## config.mk

```make
export PLATFORM = asap7
export DESIGN_NAME = cpu_regs_param
export DESIGN_NICKNAME = d
export VERILOG_FILES = /design/src/rtl/cpu_regs_param.sv
export SDC_FILE = /design/constraint.sdc
export NUM_CORES = 1
export LEC_CHECK = 0
export ABC_AREA = 1
export BUFFER_PORTS_ARGS = -buffer_cell BUFx2_ASAP7_75t_R
export CAP_MARGIN = 5
export CORE_ASPECT_RATIO = 1.75
export CORE_UTILIZATION = 60
export CORNER = BC
export CTS_CLUSTER_SIZE = 8
export DETAILED_ROUTE_END_ITERATION = 16
export PLACE_DENSITY = 0.85
export SYNTH_ARGS = -nofsm -noshare
export SYNTH_HDL_FRONTEND = slang
export SYNTH_SLANG_ARGS = --single-unit
```

## constraint.sdc

```tcl
# times in ps, capacitances in fF
create_clock -name clk -period 390 [get_ports clk]
set_clock_uncertainty 20 [all_clocks]
set_input_delay 78 -clock clk [delete_from_list [all_inputs] [get_ports clk]]
set_output_delay 78 -clock clk [all_outputs]
set_load 5 [all_outputs]
```

## src/rtl/cpu_regs_param.sv

```systemverilog
// Parametrised register file, program counter, flags and hardware return stack
// for the nic8-family CPU datapath. All outputs are registered.
module cpu_regs_param #(
   parameter int unsigned WIDTH   = 8,
   parameter int unsigned NREGS   = 4,
   parameter int unsigned RSDEPTH = 4
) (
   input  logic                             clk,
   input  logic                             resetB,
   input  logic [WIDTH-1:0]                 dbus,
   input  logic                             loadIR,
   input  logic                             loadReg,
   input  logic [$clog2(NREGS)-1:0]         loadSel,
   input  logic                             incPC,
   input  logic                             loadPC,
   input  logic [1:0]                       jumpCond,
   input  logic                             call,
   input  logic                             ret,
   input  logic                             assertE,
   input  logic                             carry,
   input  logic                             aluZero,
   output logic [WIDTH-1:0]                 ir,
   output logic [WIDTH-1:0]                 pc,
   output logic [NREGS*WIDTH-1:0]           regs,
   output logic                             flagCarry,
   output logic                             flagZero,
   output logic [$clog2(RSDEPTH+1)-1:0]     rsCount,
   output logic                             rsFault
);

   localparam int unsigned SELW = $clog2(NREGS);
   localparam int unsigned CNTW = $clog2(RSDEPTH + 1);
   localparam int unsigned IDXW = (RSDEPTH > 1) ? $clog2(RSDEPTH) : 1;
   localparam logic [CNTW-1:0] DEPTH_C = CNTW'(RSDEPTH);

   logic [WIDTH-1:0] reg_q [NREGS];
   logic [WIDTH-1:0] stack [RSDEPTH];

   logic [WIDTH-1:0] pc_inc;
   logic [WIDTH-1:0] pc_next;
   logic [CNTW-1:0]  cnt_next;
   logic             fault_next;
   logic             cond_ok;
   logic             jump_taken;
   logic             push;
   logic [IDXW-1:0]  push_idx;
   logic [IDXW-1:0]  pop_idx;

   assign pc_inc   = pc + WIDTH'(1);
   assign push_idx = IDXW'(rsCount);
   assign pop_idx  = IDXW'(rsCount - CNTW'(1));

   // Condition uses the flags as they stand before this edge.
   always_comb begin
      cond_ok = 1'b1;
      unique case (jumpCond)
         2'b00:   cond_ok = 1'b1;
         2'b01:   cond_ok = flagCarry;
         2'b10:   cond_ok = flagZero;
         2'b11:   cond_ok = ~flagCarry;
         default: cond_ok = 1'b1;
      endcase
   end

   assign jump_taken = loadPC & cond_ok;

   always_comb begin
      pc_next    = pc;
      cnt_next   = rsCount;
      fault_next = rsFault;
      push       = 1'b0;
      if (call && ret) begin
         fault_next = 1'b1;
      end else if (ret) begin
         if (rsCount != '0) begin
            pc_next  = stack[pop_idx];
            cnt_next = rsCount - CNTW'(1);
         end else begin
            fault_next = 1'b1;
         end
      end else if (call) begin
         pc_next = dbus;
         if (rsCount != DEPTH_C) begin
            push     = 1'b1;
            cnt_next = rsCount + CNTW'(1);
         end else begin
            fault_next = 1'b1;
         end
      end else if (jump_taken) begin
         pc_next = dbus;
      end else if (incPC) begin
         pc_next = pc_inc;
      end
   end

   always_ff @(posedge clk or negedge resetB) begin
      if (!resetB) begin
         ir        <= '0;
         pc        <= '0;
         flagCarry <= 1'b0;
         flagZero  <= 1'b0;
         rsCount   <= '0;
         rsFault   <= 1'b0;
      end else begin
         ir      <= loadIR ? dbus : '0;
         pc      <= pc_next;
         rsCount <= cnt_next;
         rsFault <= fault_next;
         if (assertE) begin
            flagCarry <= carry;
            flagZero  <= aluZero;
         end
      end
   end

   // Decoding by equality leaves out-of-range indices as silent no-ops.
   always_ff @(posedge clk or negedge resetB) begin
      if (!resetB) begin
         for (int unsigned i = 0; i < NREGS; i++) reg_q[i] <= '0;
      end else begin
         for (int unsigned i = 0; i < NREGS; i++) begin
            if (loadReg && (loadSel == SELW'(i))) reg_q[i] <= dbus;
         end
      end
   end

   always_ff @(posedge clk) begin
      if (push) stack[push_idx] <= pc_inc;
   end

   for (genvar g = 0; g < NREGS; g++) begin : g_regs
      assign regs[g*WIDTH +: WIDTH] = reg_q[g];
   end

endmodule

```

## Word level (Yosys, flattened, before mapping)

Memories as Yosys holds them, arrays and structs flattened.
Index checks and enable logic that the tools add are counted.

- Add/subtract/negate cells: 3
- Eq/ne operators: 10
- Multiplexer cells: 22
- Bitwise gates (word level): 3
- Reduce and logical (&&, ||, !) cells: 15

Operator list:

| cell | number |
|---|---|
| $mux W8 | 6 |
| $mux W3 | 4 |
| $mux W1 | 11 |
| $ne A3 B3 Y1 const B | 3 |
| $add A8 B1 Y8 const B | 1 |
| $eq A2 B2 Y1 const B | 4 |
| $reduce_and A3 Y1 | 2 |
| $reduce_bool A3 Y1 | 2 |
| $logic_and A1 B1 Y1 | 5 |
| $eq A2 B1 Y1 const B | 2 |
| $logic_not A2 Y1 | 2 |
| $pmux W1 S4 | 1 |
| $reduce_and A4 Y1 | 1 |
| $reduce_bool A2 Y1 | 2 |
| $reduce_bool A4 Y1 | 1 |
| $add A3 B1 Y3 const B | 1 |
| $sub A3 B1 Y3 const B | 1 |
| $ne A2 B1 Y1 const B | 1 |
| $not A1 Y1 | 2 |
| $and A1 B1 Y1 | 1 |

- Register bits: 54
- Memory bits (writable): 32
- Input bits: 23
- Output and inout bits: 54
- Word-level logic and storage cells: 64
- Memories: 1

Memories:

| name | words | width | rd ports | clocked after Yosys merged registers in | write ports | RTL line | source |
|---|---|---|---|---|---|---|---|
| stack | 4 | 8 | 1 | 0 | 1 | 37 | `logic [WIDTH-1:0] stack [RSDEPTH];` |

## Longest topological paths before layout

Gate-level depths: netlist (run 1).

- Depth in word-level cells: 7
- Depth in mapped cells: 9
- Gate-level depth less buffers: 8

## Worst setup path after synthesis (run 1)

No wires, ideal clock.

- Path kind: input to register
- Start: in ret
- End: mem stack[0][5]
- Library setup time: 15.0 ps
- Arrival time: 204.8 ps
- Data required time: 355.0 ps
- Slack: 150.2 ps
- Stages: 7
- Buffers on the path: 2
- Path through: BUFx2 > AO21x2 > NOR2x2 > NAND2x2 > BUFx6f > NOR2x1 > AO21x2

- Word-level cells in the longest chain between the ends: 4
- Elaborated cells on any way between the ends: 5
- Classes of those cells: mux (4); reduce/logical (1)

RTL lines:

| item | RTL line | source |
|---|---|---|
| start, declared | 18 | `input logic ret,` |
| $mux W1 or $logic_and A1 B1 Y1 (tied branches) | 74, 72 |  |
| $mux W1 * | 72 | `if (call && ret) begin` |
| $mux W1 * | 128 | `if (push) stack[push_idx] <= pc_inc;` |
| $mux W1 (implied by the code) * | 128 |  |
| end, declared | 37 |  |

Mark *: on every way between the ends. The rest lies on a longest branch, timed or not.

## Final worst setup path (run 1)

- Start: reg pc[0]
- End: out pc[0]

RTL lines:

| item | RTL line | source |
|---|---|---|
| start, declared | 23 | `output logic [WIDTH-1:0] pc,` |
| start signal, assigned | 106 | `pc <= pc_next;` |

No word-level cell between the ends.

==> results.md, run 1 <==
* Status: completed
* Ranking of synthesized cells by area: DFFASRHQNx1, DFFHQNx1, NOR2x1, AO21x1, OAI21x1
* Startpoint Class: flop
* CP endpoint kind: output pin
* FF+latch count, synth at 86
* Starting DRC count in detailed routing at 39
* Final-report hold violation count at 0
* FMAX at around 3800 MHz
* Later-pin clock latency in the skew report at 49 ps
* Via count at 4141
* DP Wirelength at 910.6 um
* Die area at 152.9 um2
* Dpl cells at ~690
* Minimum clock period at between 200 and 300 ps
* Initial Util at roughly 61%
* Sinks on the clock net at 86
* Drt pass-1 iters at 3
* Root Buffer: BUFx4
* Final Slew Violations at 0
* Core Area at 104.2 um2
* Share of cells above drive strength 1 at 21.64%
* GRT overflow at 0
* N_diodes at 0
* CP arrival at 166 ps
* RSZ-0062 raised after global routing: false
* Netlist cell types at 27
* Vias in the first global route at 4053
* Seq/Total Area, Yosys at 46.82%
* Total GRT Usage at under 10%
* Num CTS Buffers at 9
* CTS Buffer Depth at 2
* R2r setup slk at 147 ps
* Peak VDD IR at between 4 and 5 mV
* Vias per cell at 5.832
* Cell row count at 50
* Mapped cell area at 63.66 um2
* I/O pins at 77
* Syn_area_per_cell at 0.1318 um2
* CTS tree: built
* Worst Setup Path Type: reg -> out
* Worst-path clk slew at 22 ps
* Cts repair resizes at 0
* Biggest area consumer among synthesized cells: DFFASRHQNx1
* Postcts setup bufs at 0
* Maxcap violations at 0
* Syn. warnings at 1
* Fill count at 579
* Post-route ant nets at 0
* Actual slew at the worst max-slew pin at 190.8 ps
* Pin count of the biggest net entering global routing at 55
* Routability cong. at roughly 0.53
* Worst-path maximum fanout at 6
* Top cell type's share of synthesized area at 32.16%
* First-pass GRT wire length at roughly 1.9 mm
* Fin nets at between 600 and 700
* Fin crit share at approximately two thirds
* Die Y at 15.63 um
* Drt drc at 0
* Final setup violation count at 0
* Hold slack final at around 19 ps
* WL/cell at 1.607 um
* Synthesized instance count at 483
* Area growth from synthesis to layout at 16.61%
* Static Leakage at 0.03467 uW
* Port Buffers at 76
* Htree depth at 3
* Pwr per Cell Area at 18860 mW/mm2
* Layout Cells excl Fill at 710
* Worst slew margin at 40.36%
* Total detailed-routing wirelength at 1.141 mm
* Hold crit path type: reg -> reg
* Cts hold-fix bufs at 0
* Power consumption at between 1000 and 1500 uW
* Die width at 9.786 um
* Critical Path RT at 292 ps
* Setup_tns at 0 ps
[registers in the layout (all words and copies together) (netlist names)]
register,cells
rsFault,1
flagCarry,1
stack,32
ir,8
rsCount,3
pc,8
regs,32
flagZero,1
[stage by stage]
stage | util (%) | cell area (um2) | worst slack [ps]
floorplan | - | 65.97 | 150.2
global placement | 69.75 | 72.71 | 127.3
detailed placement | 69.75 | 72.71 | 123.5
CTS | 71.20 | 74.23 | 125.0
global route | 71.20 | 74.23 | 117.1
finish | 71.20 | 74.23 | 126.4
[synthesized netlist by cell type]
cell and count:
INVx3 1, NAND2x1 27, NAND2x2 4, AO22x1 2
AOI22x1 10, DFFHQNx1 32, BUFx6f 5, OA21x2 4
AOI21x1 8, TIEHIx1 1, OR2x2 1, DFFASRHQNx1 54
NOR2x2 4, OAI21x1 42, NOR2x1 76, BUFx3 1
AND2x2 12, XOR2x2 8, NAND3x1 2, AO21x1 63
INVx1 102, BUFx2 12, AO21x2 4, AND2x4 1
OR3x1 1, AND3x1 5, BUFx4f 1
[layout by cell type (no fill, tap or decap), types with 5 or more instances in the layout]
| master | n |
|---|---|
| INVx1 | 102 |
| NOR2x1 | 76 |
| BUFx2 | 76 |
| AO21x1 | 63 |
| DFFASRHQNx1 | 54 |
| TIEHIx1 | 54 |
| OAI21x1 | 42 |
| DFFHQNx1 | 32 |
| NAND2x1 | 27 |
| AND2x2 | 12 |
| AOI22x1 | 10 |
| BUFx4 | 9 |
| XOR2x2 | 8 |
| AOI21x1 | 8 |
| AND3x1 | 5 |
[metal layers]
layer / up-vias / share of wire, % / GRT usage [%] / wire length [um]
M4: 45 / 6.7 / 2.152 / 77
M5: 0 / 3.9 / 3.562 / 45
M7: - / 0 / 0 / 0
M2: 2224 / 32 / 18.06 / 369
M1: 1672 / - / - / -
M3: 200 / 57 / 22.46 / 647
M6: 0 / 0 / 0 / 0
[critical path: stages, from the launching register on]
cell	delay [ps]
DFFASRHQNx1	55
INVx1	34
BUFx2	28
[cell families (layout without fill, tap and decap cells)]
logic type / Yosys count / in the layout / share of synthesized area (%)
AOI/OAI and AO/OA: 133 / 133 / 21.80
xor gates and xnor gates: 8 / 8 / 2.016
buffers and inverters: 122 / 196 / 9.963
DFF: 86 / 86 / 46.82
other: 1 / 54 / 0.06871
and+or+nand+nor: 133 / 133 / 19.33
[final timing paths]
path / startpoint / to / cells past startpoint
max in group asynchronous: resetB / regs[4]$_DFFE_PN0P_ / 1
setup / recovery: pc[0]$_DFFE_PN0P_ / pc[0] / 2
hold reg to reg: rsFault$_DFFE_PN0P_ / rsFault$_DFFE_PN0P_ / 1
min in group asynchronous: resetB / regs[20]$_DFFE_PN0P_ / 1
setup reg to reg: rsCount[1]$_DFFE_PN0P_ / pc[1]$_DFFE_PN0P_ / 6
hold / removal: rsFault$_DFFE_PN0P_ / rsFault$_DFFE_PN0P_ / 1
[report_power, final]
part           switching, uW  internal (uW)  leakage (uW)
clock network            122           66.5       0.00113
registers               67.8            471        0.0112
logic                    418            255        0.0223
total                    608            792        0.0347
[layout make-up]
class                   count  area, um2  area share (%)
inverters                 103      4.534           6.109
clock buffers               9     0.9185           1.237
well taps                 100      2.916           3.929
tie cells                  54      2.362           3.182
clock inverters             7     0.5978          0.8053
multi-input cells         274      27.47           37.01
flip-flops and latches     86      29.80           40.15
repair buffers             77      5.628           7.582
Note: power is estimated with default switching activity, not from simulation.
==> run 2: changes to the inputs <==
Settings changed: CORE_UTILIZATION 60 to 52, PLACE_DENSITY 0.85 to 0.78.
Clock period 390 ps to 220 ps, I/O delays scaled along.
==> run 2 against run 1 <==
  * Sequential power is 75% higher
  * Sequential share of layout area is 2.2 points lower
  * Register-to-register slack worse by 140 ps
  * Clock power up 120%
  * First-iteration DRC count grew 90%
  * Utilization decreased by 5.2 points
  * Largest cell class unchanged
==> results.md, run 2 (synthesis results as in run 1) <==
* CP arrival at 149 ps (-17 ps)
* Drt pass-1 iters at 3 (unchanged)
* Pwr per Cell Area at 33790 mW/mm2 (+79%)
* Clock power share at 15.7% (+2.2 points)
* Htree depth at 3 (unchanged)
* FMAX at 4692 MHz
* Worst r2r src: pc[1]$_DFFE_PN0P_
* Post-route ant nets at 0 (unchanged)
* Area growth from synthesis to layout at 23.32%
* Vias per cell at 5.687 (-2.5%)
* WP buf/inv at 3 (+1)
* HP Start: dbus[4]
* Sinks on the clock net at 86 (unchanged)
* Routed wire length on M4 at 84 um (+9.1%)
* Power consumption at 2652 uW (+89%)
* Dpl cells at 720 (+3.7%)
* First-pass GRT wire length at 2.032 mm (+7.2%)
* Reg-to-Reg End: pc[6]$_DFFE_PN0P_
* CTS Buffer Depth at 2 (unchanged)
* Sink of the worst hold path: regs[28]$_DFFE_PN0P_
* Worst path most repeated cell: BUFx3
* Vias in the first global route at 4248 (+4.8%)
* Share of cells above drive strength 1 at 26.84% (+5.2 points)
* Critical Path RT at 156 ps (-136 ps)
* Worst-path maximum fanout at 4 (-2)
* Peak VDD IR at 7.695 mV (+71%)
* Routability cong. at 0.5327 (-0.41%)
* Comb power frac at 48.9% (+0.9 points)
* Setup_tns at 0 ps (unchanged)
* Most frequent cells in the layout: INVx1, BUFx2, NOR2x1, AO21x1
* Die width at 10.36 um (+5.9%)
* Port Buffers at 76 (unchanged)
* Drt drc at 0 (unchanged)
* Critical-path cell list: BUFx3, INVx2, BUFx3
* M3 wire length at 716 um (+11%)
* Worst-path clk slew at 22 ps (about the same)
* CTS tree: built
* Num CTS Buffers at 9 (unchanged)
* Max stage delay on crit path at 54 ps (about the same)
* Startpoint Class: flop
* Final-report hold violation count at 0 (unchanged)
* Minimum clock period at 213.1 ps
* DP Worst Slack at 10.51 ps (-113.0 ps)
* Total GRT Usage at 9.123% (-0.47 points)
* DP Wirelength at 965.7 um (+6.1%)
* Later-pin clock latency in the skew report at 48 ps (about the same)
* Total detailed-routing wirelength at 1.229 mm (+7.7%)
* Root Buffer: BUFx4
* Net Sw Power at 1095 uW (+80%)
* Fin nets at 670 (+6.7%)
* Via count at 4311 (+4.1%)
* Pin count of the biggest net entering global routing at 25 (-55%)
* M2 wire length at 385 um (+4.3%)
* Hold crit path type: in -> reg
* CP endpoint kind: output pin
* Cell row count at 53 (+6.0%)
* Initial Util at 53.49% (-7.6 points)
* Commonest non-fill, non-tap cell in the layout: INVx1
* Core Area at 119.0 um2 (+14%)
* Pint at 1557 uW (+97%)
* Actual slew at the worst max-slew pin at 100.4 ps (-90.44 ps)
* Static Leakage at 0.03798 uW (+9.6%)
* GRT overflow at 0 (unchanged)
* WHS Path Cells at 3 (+2)
* N_diodes at 0 (unchanged)
* Worst slew margin at 68.62% (+28 points)
* Hold slack final at 5.524 ps (-13.48 ps)
* Final setup violation count at 0 (unchanged)
* I/O pins at 77 (unchanged)
* Crit path max-delay family: flip-flops
* R2R depth at 8 (+2)
* WL/cell at 1.621 um (+0.89%)
* Maxcap violations at 0 (unchanged)
* Die area at 172.4 um2 (+13%)
* RSZ-0062 raised after global routing: false
* Starting DRC count in detailed routing at 74 (+90%)
* Worst path slowest cell: DFFASRHQNx1
* Fin crit share at 96.88%
* Switching Share at 41.28% (-2.2 points)
* Final Slew Violations at 0 (unchanged)
* Status: completed
* Worst setup margin at 6.865 ps (-119.5 ps)
* R2r setup slk at 9 ps (-139 ps)
* Layout Cells excl Fill at 758 (+6.8%)
* Flop pwr share at 35.4% (-3.1 points)
* Worst Setup Path Type: reg -> out
* Die Y at 16.64 um (+6.5%)
[run 2: area by class of cell]
cell class | count | area, um2
Inverter | 103 | 4.549
Clock inverter | 5 | 0.4228
Clock buffer | 11 | 1.589
Fill cell | 645 | 40.50
Multi-Input combinational cell | 274 | 27.47
Tie cell | 54 | 2.362
Sequential cell | 86 | 29.80
Timing Repair Buffer | 119 | 9.215
Tap cell | 106 | 3.091
[run 2: worst max-delay path by stage]
stage,from,endpoint,slack [ps],cells past startpoint
2_1_floorplan,rsCount[2]$_DFFE_PN0P_,stack[2][5]$_DFFE_PP_,5,7
3_5_place_dp,rsCount[1]$_DFFE_PN0P_,stack[0][2]$_DFFE_PP_,11,6
6_report,rsCount[1]$_DFFE_PN0P_,rsCount[1],7,3
3_3_place_gp,rsCount[0]$_DFFE_PN0P_,stack[0][6]$_DFFE_PP_,14,6
4_1_cts,rsCount[0]$_DFFE_PN0P_,rsCount[0],3,3
5_1_grt,rsCount[1]$_DFFE_PN0P_,rsCount[1],0.3,3
[run 2: power groups by stage]
stage | clock, uW | combinational, uW | sequential, uW
2_1_floorplan | 0 | 1050 | 947
3_3_place_gp | 0 | 1260 | 959
3_5_place_dp | 0 | 1270 | 962
4_1_cts | 420 | 1300 | 940
5_1_grt | 436 | 1360 | 948
6_report | 416 | 1300 | 939
[run 2: per-stage QoR]
step | area (um2) | util (%)
finish | 78.50 | 65.96
global placement | 74.81 | 62.86
CTS | 78.41 | 65.89
detailed placement | 74.81 | 62.86
floorplan | 65.97 | -
global route | 78.50 | 65.96
[run 2: worst min-delay path, stage by stage]
cell,delay (ps)
BUFx2,10
BUFx2,17
AO21x1,17
[run 2: repair_timing]
item / 4_1_cts / 5_1_grt
setup buffers: 2 / 0
setup endpoints to repair: 2 / 1
resized for setup: 2 / 1
hold buffers: 19 / 1
endpoints found under the hold margin: 58 / 1
[run 2: routing by layer]
layer	vias up	global-route usage [%]	part of all wire [%]
M1	1756	-	-
M5	0	3.010	3.4
M3	197	21.77	58
M6	0	0	0
M4	42	2.408	6.8
M2	2316	16.63	31
M7	-	0	0
==> run 3: changes to the inputs <==
Settings changed: BUFFER_PORTS_ARGS -buffer_cell BUFx2_ASAP7_75t_R to -buffer_cell BUFx4_ASAP7_75t_R.
==> run 3 against run 2 <==
  * Wire length down 1.6%
  * Non-clock buffer count fell by 5
  * Via count decreased by 0.16%
  * Combinational power is 4% higher
  * Sequential power barely moved
  * Hold slack worse by 1.5 ps
  * First-iteration DRC count up 24%
  * Clock power rose by 4%
  * Largest cell class unchanged
  * Largest power group unchanged
==> results.md, run 3 (synthesis results as in run 1) <==
* Status: completed
* Actual slew at the worst max-slew pin at 130.5 ps (+30.08 ps)
* Commonest non-fill, non-tap cell in the layout: INVx1
* FMAX at 4677 MHz (-0.31%)
* Setup_tns at 0 ps (unchanged)
* Num CTS Buffers at 9 (unchanged)
* Starting DRC count in detailed routing at 92 (+24%)
* Critical Path RT at 156 ps (about the same)
* CTS tree: built
* Switching Share at 39.54% (-1.7 points)
* Peak VDD IR at 7.013 mV (-8.9%)
* Root Buffer: BUFx4
* Worst slew margin at 59.22% (-9.4 points)
* Pwr per Cell Area at 33840 mW/mm2 (+0.15%)
* Initial Util at 53.49% (unchanged)
* Fill count at 653 (+1.2%)
* Drt pass-1 iters at 3 (unchanged)
* Final setup violation count at 0 (unchanged)
* Final Slew Violations at 0 (unchanged)
* CTS Buffer Depth at 2 (unchanged)
* Drt drc at 0 (unchanged)
* Die width at 10.36 um (unchanged)
* Fin crit share at 97.18% (+0.30 points)
* Hold slack final at 4.038 ps (-1.487 ps)
* Fin nets at 665 (-0.75%)
* Vias in the first global route at 4234 (-0.33%)
* Later-pin clock latency in the skew report at 48 ps (about the same)
* I/O pins at 77 (unchanged)
* Sinks on the clock net at 86 (unchanged)
* Most frequent cells in the layout: INVx1, BUFx4, NOR2x1, AO21x1
* Maxcap violations at 0 (unchanged)
* Static Leakage at 0.04003 uW (+5.4%)
* WL/cell at 1.606 um (-0.97%)
* Via count at 4304 (-0.16%)
* Worst-path clk slew at 19 ps (-2 ps)
* Routed wire length on M4 at 76 um (-9.5%)
* Routability cong. at 0.5383 (+1.1%)
* Flop pwr share at 34.5% (-0.9 points)
* GRT overflow at 0 (unchanged)
* Pint at 1644 uW (+5.5%)
* Clock power share at 15.9% (+0.2 points)
* Total GRT Usage at 8.997% (-0.13 points)
* CP endpoint kind: output pin
* First-pass GRT wire length at 2.006 mm (-1.3%)
* DP Wirelength at 963.5 um (-0.23%)
* M3 wire length at 693 um (-3.2%)
* Final-report hold violation count at 0 (unchanged)
* Comb power frac at 49.6% (+0.7 points)
* Startpoint Class: flop
* Post-route ant nets at 0 (unchanged)
* Htree depth at 3 (unchanged)
* FF+latch area at 29.80 um2 (unchanged)
* Die Y at 16.64 um (unchanged)
* Core Area at 119.0 um2 (unchanged)
* Area of the multi-input gates at 27.47 um2 (unchanged)
* N_diodes at 0 (unchanged)
* Port Buffers at 76 (unchanged)
* Total detailed-routing wirelength at 1.209 mm (-1.6%)
* Net Sw Power at 1075 uW (-1.8%)
* Area growth from synthesis to layout at 26.20%
* Minimum clock period at 213.8 ps (+0.6561 ps)
* Worst-path maximum fanout at 3 (-1)
* Cell row count at 53 (unchanged)
* Pin count of the biggest net entering global routing at 55 (+120%)
* M2 wire length at 400 um (+3.9%)
* Hold crit path type: in -> async
* RSZ-0062 raised after global routing: false
* Die area at 172.4 um2 (unchanged)
* CP arrival at 150 ps (about the same)
* Vias per cell at 5.716 (+0.50%)
* Share of cells above drive strength 1 at 26.58% (-0.26 points)
* Worst Setup Path Type: reg -> out
[run 3: cell count changes in the layout (fill, tap and decap cells not counted), moves of 2 or more]
cell / delta
BUFx2: -77
BUFx4: +76
BUFx12: +2
BUFx6f: -2
BUFx8: +2
INVx1: -2
INVx4: -2
[run 3: power by group through the flow]
stage,combinational [uW],sequential [uW],clock (uW)
floorplan,1050,947,0
global placement,1300,959,0
detailed placement,1320,963,0
CTS,1350,940,436
global route,1410,947,450
finish,1350,937,433
[run 3: cell type report]
class	instances	area share, %
Clock buffer	15	2.541
Timing Repair Buffer	114	13.58
Tap cell	106	3.848
Multi-Input combinational cell	274	34.19
Clock inverter	1	0.09074
Tie cell	54	2.940
Sequential cell	86	37.10
Inverter	103	5.717
[run 3: layer usage]
layer  vias to the layer above  part of all wire (%)  global-route usage [%]
M7                           -                     0                       0
M1                        1746                     -                       -
M4                          44                   6.3                   2.200
M5                           0                   3.1                   2.658
M2                        2313                    33                   17.19
M6                           0                     0                       0
M3                         201                    57                   21.20
[run 3: what timing repair did]
item,in CTS,in global routing
hold buffers,15,1
setup buffers,2,1
cloned,0,0
setup endpoints to repair,3,3
endpoints found under the hold margin,88,5
pin swaps,0,0
resized for setup,2,2
[run 3: critical path, stage by stage (launching register included)]
cell	delay [ps]
DFFASRHQNx1	53
BUFx3	21
INVx1	7
BUFx4	21
[run 3: path summary, 6_finish.rpt]
kind	start	to	slack, ps	cells past startpoint
min	resetB	rsCount[0]$_DFFE_PN0P_	4	3
max	flagCarry$_DFFE_PN0P_	flagCarry	6	3
min reg2reg	rsFault$_DFFE_PN0P_	rsFault$_DFFE_PN0P_	18	1
max reg2reg	rsCount[1]$_DFFE_PN0P_	stack[0][6]$_DFFE_PP_	9	7
max in group asynchronous	resetB	regs[4]$_DFFE_PN0P_	132	3
min in group clk	assertE	flagCarry$_DFFE_PN0P_	6	3
[run 3: per-stage QoR]
| step | setup WS, ps | power [uW] | cell area (um2) | cells | utilization, % |
|---|---|---|---|---|---|
| 3_5_place_dp | 10.87 | 2281 | 76.73 | 718 | 64.48 |
| 3_3_place_gp | 15.99 | 2263 | 76.73 | 718 | 64.48 |
| 4_1_cts | 0.3275 | 2723 | 80.15 | 751 | 67.35 |
| 6_report | 6.209 | 2718 | 80.34 | 753 | 67.51 |
| 5_1_grt | 0.6720 | 2806 | 80.34 | 753 | 67.51 |
| 2_1_floorplan | 4.593 | 1993 | 65.97 | 536 | - |
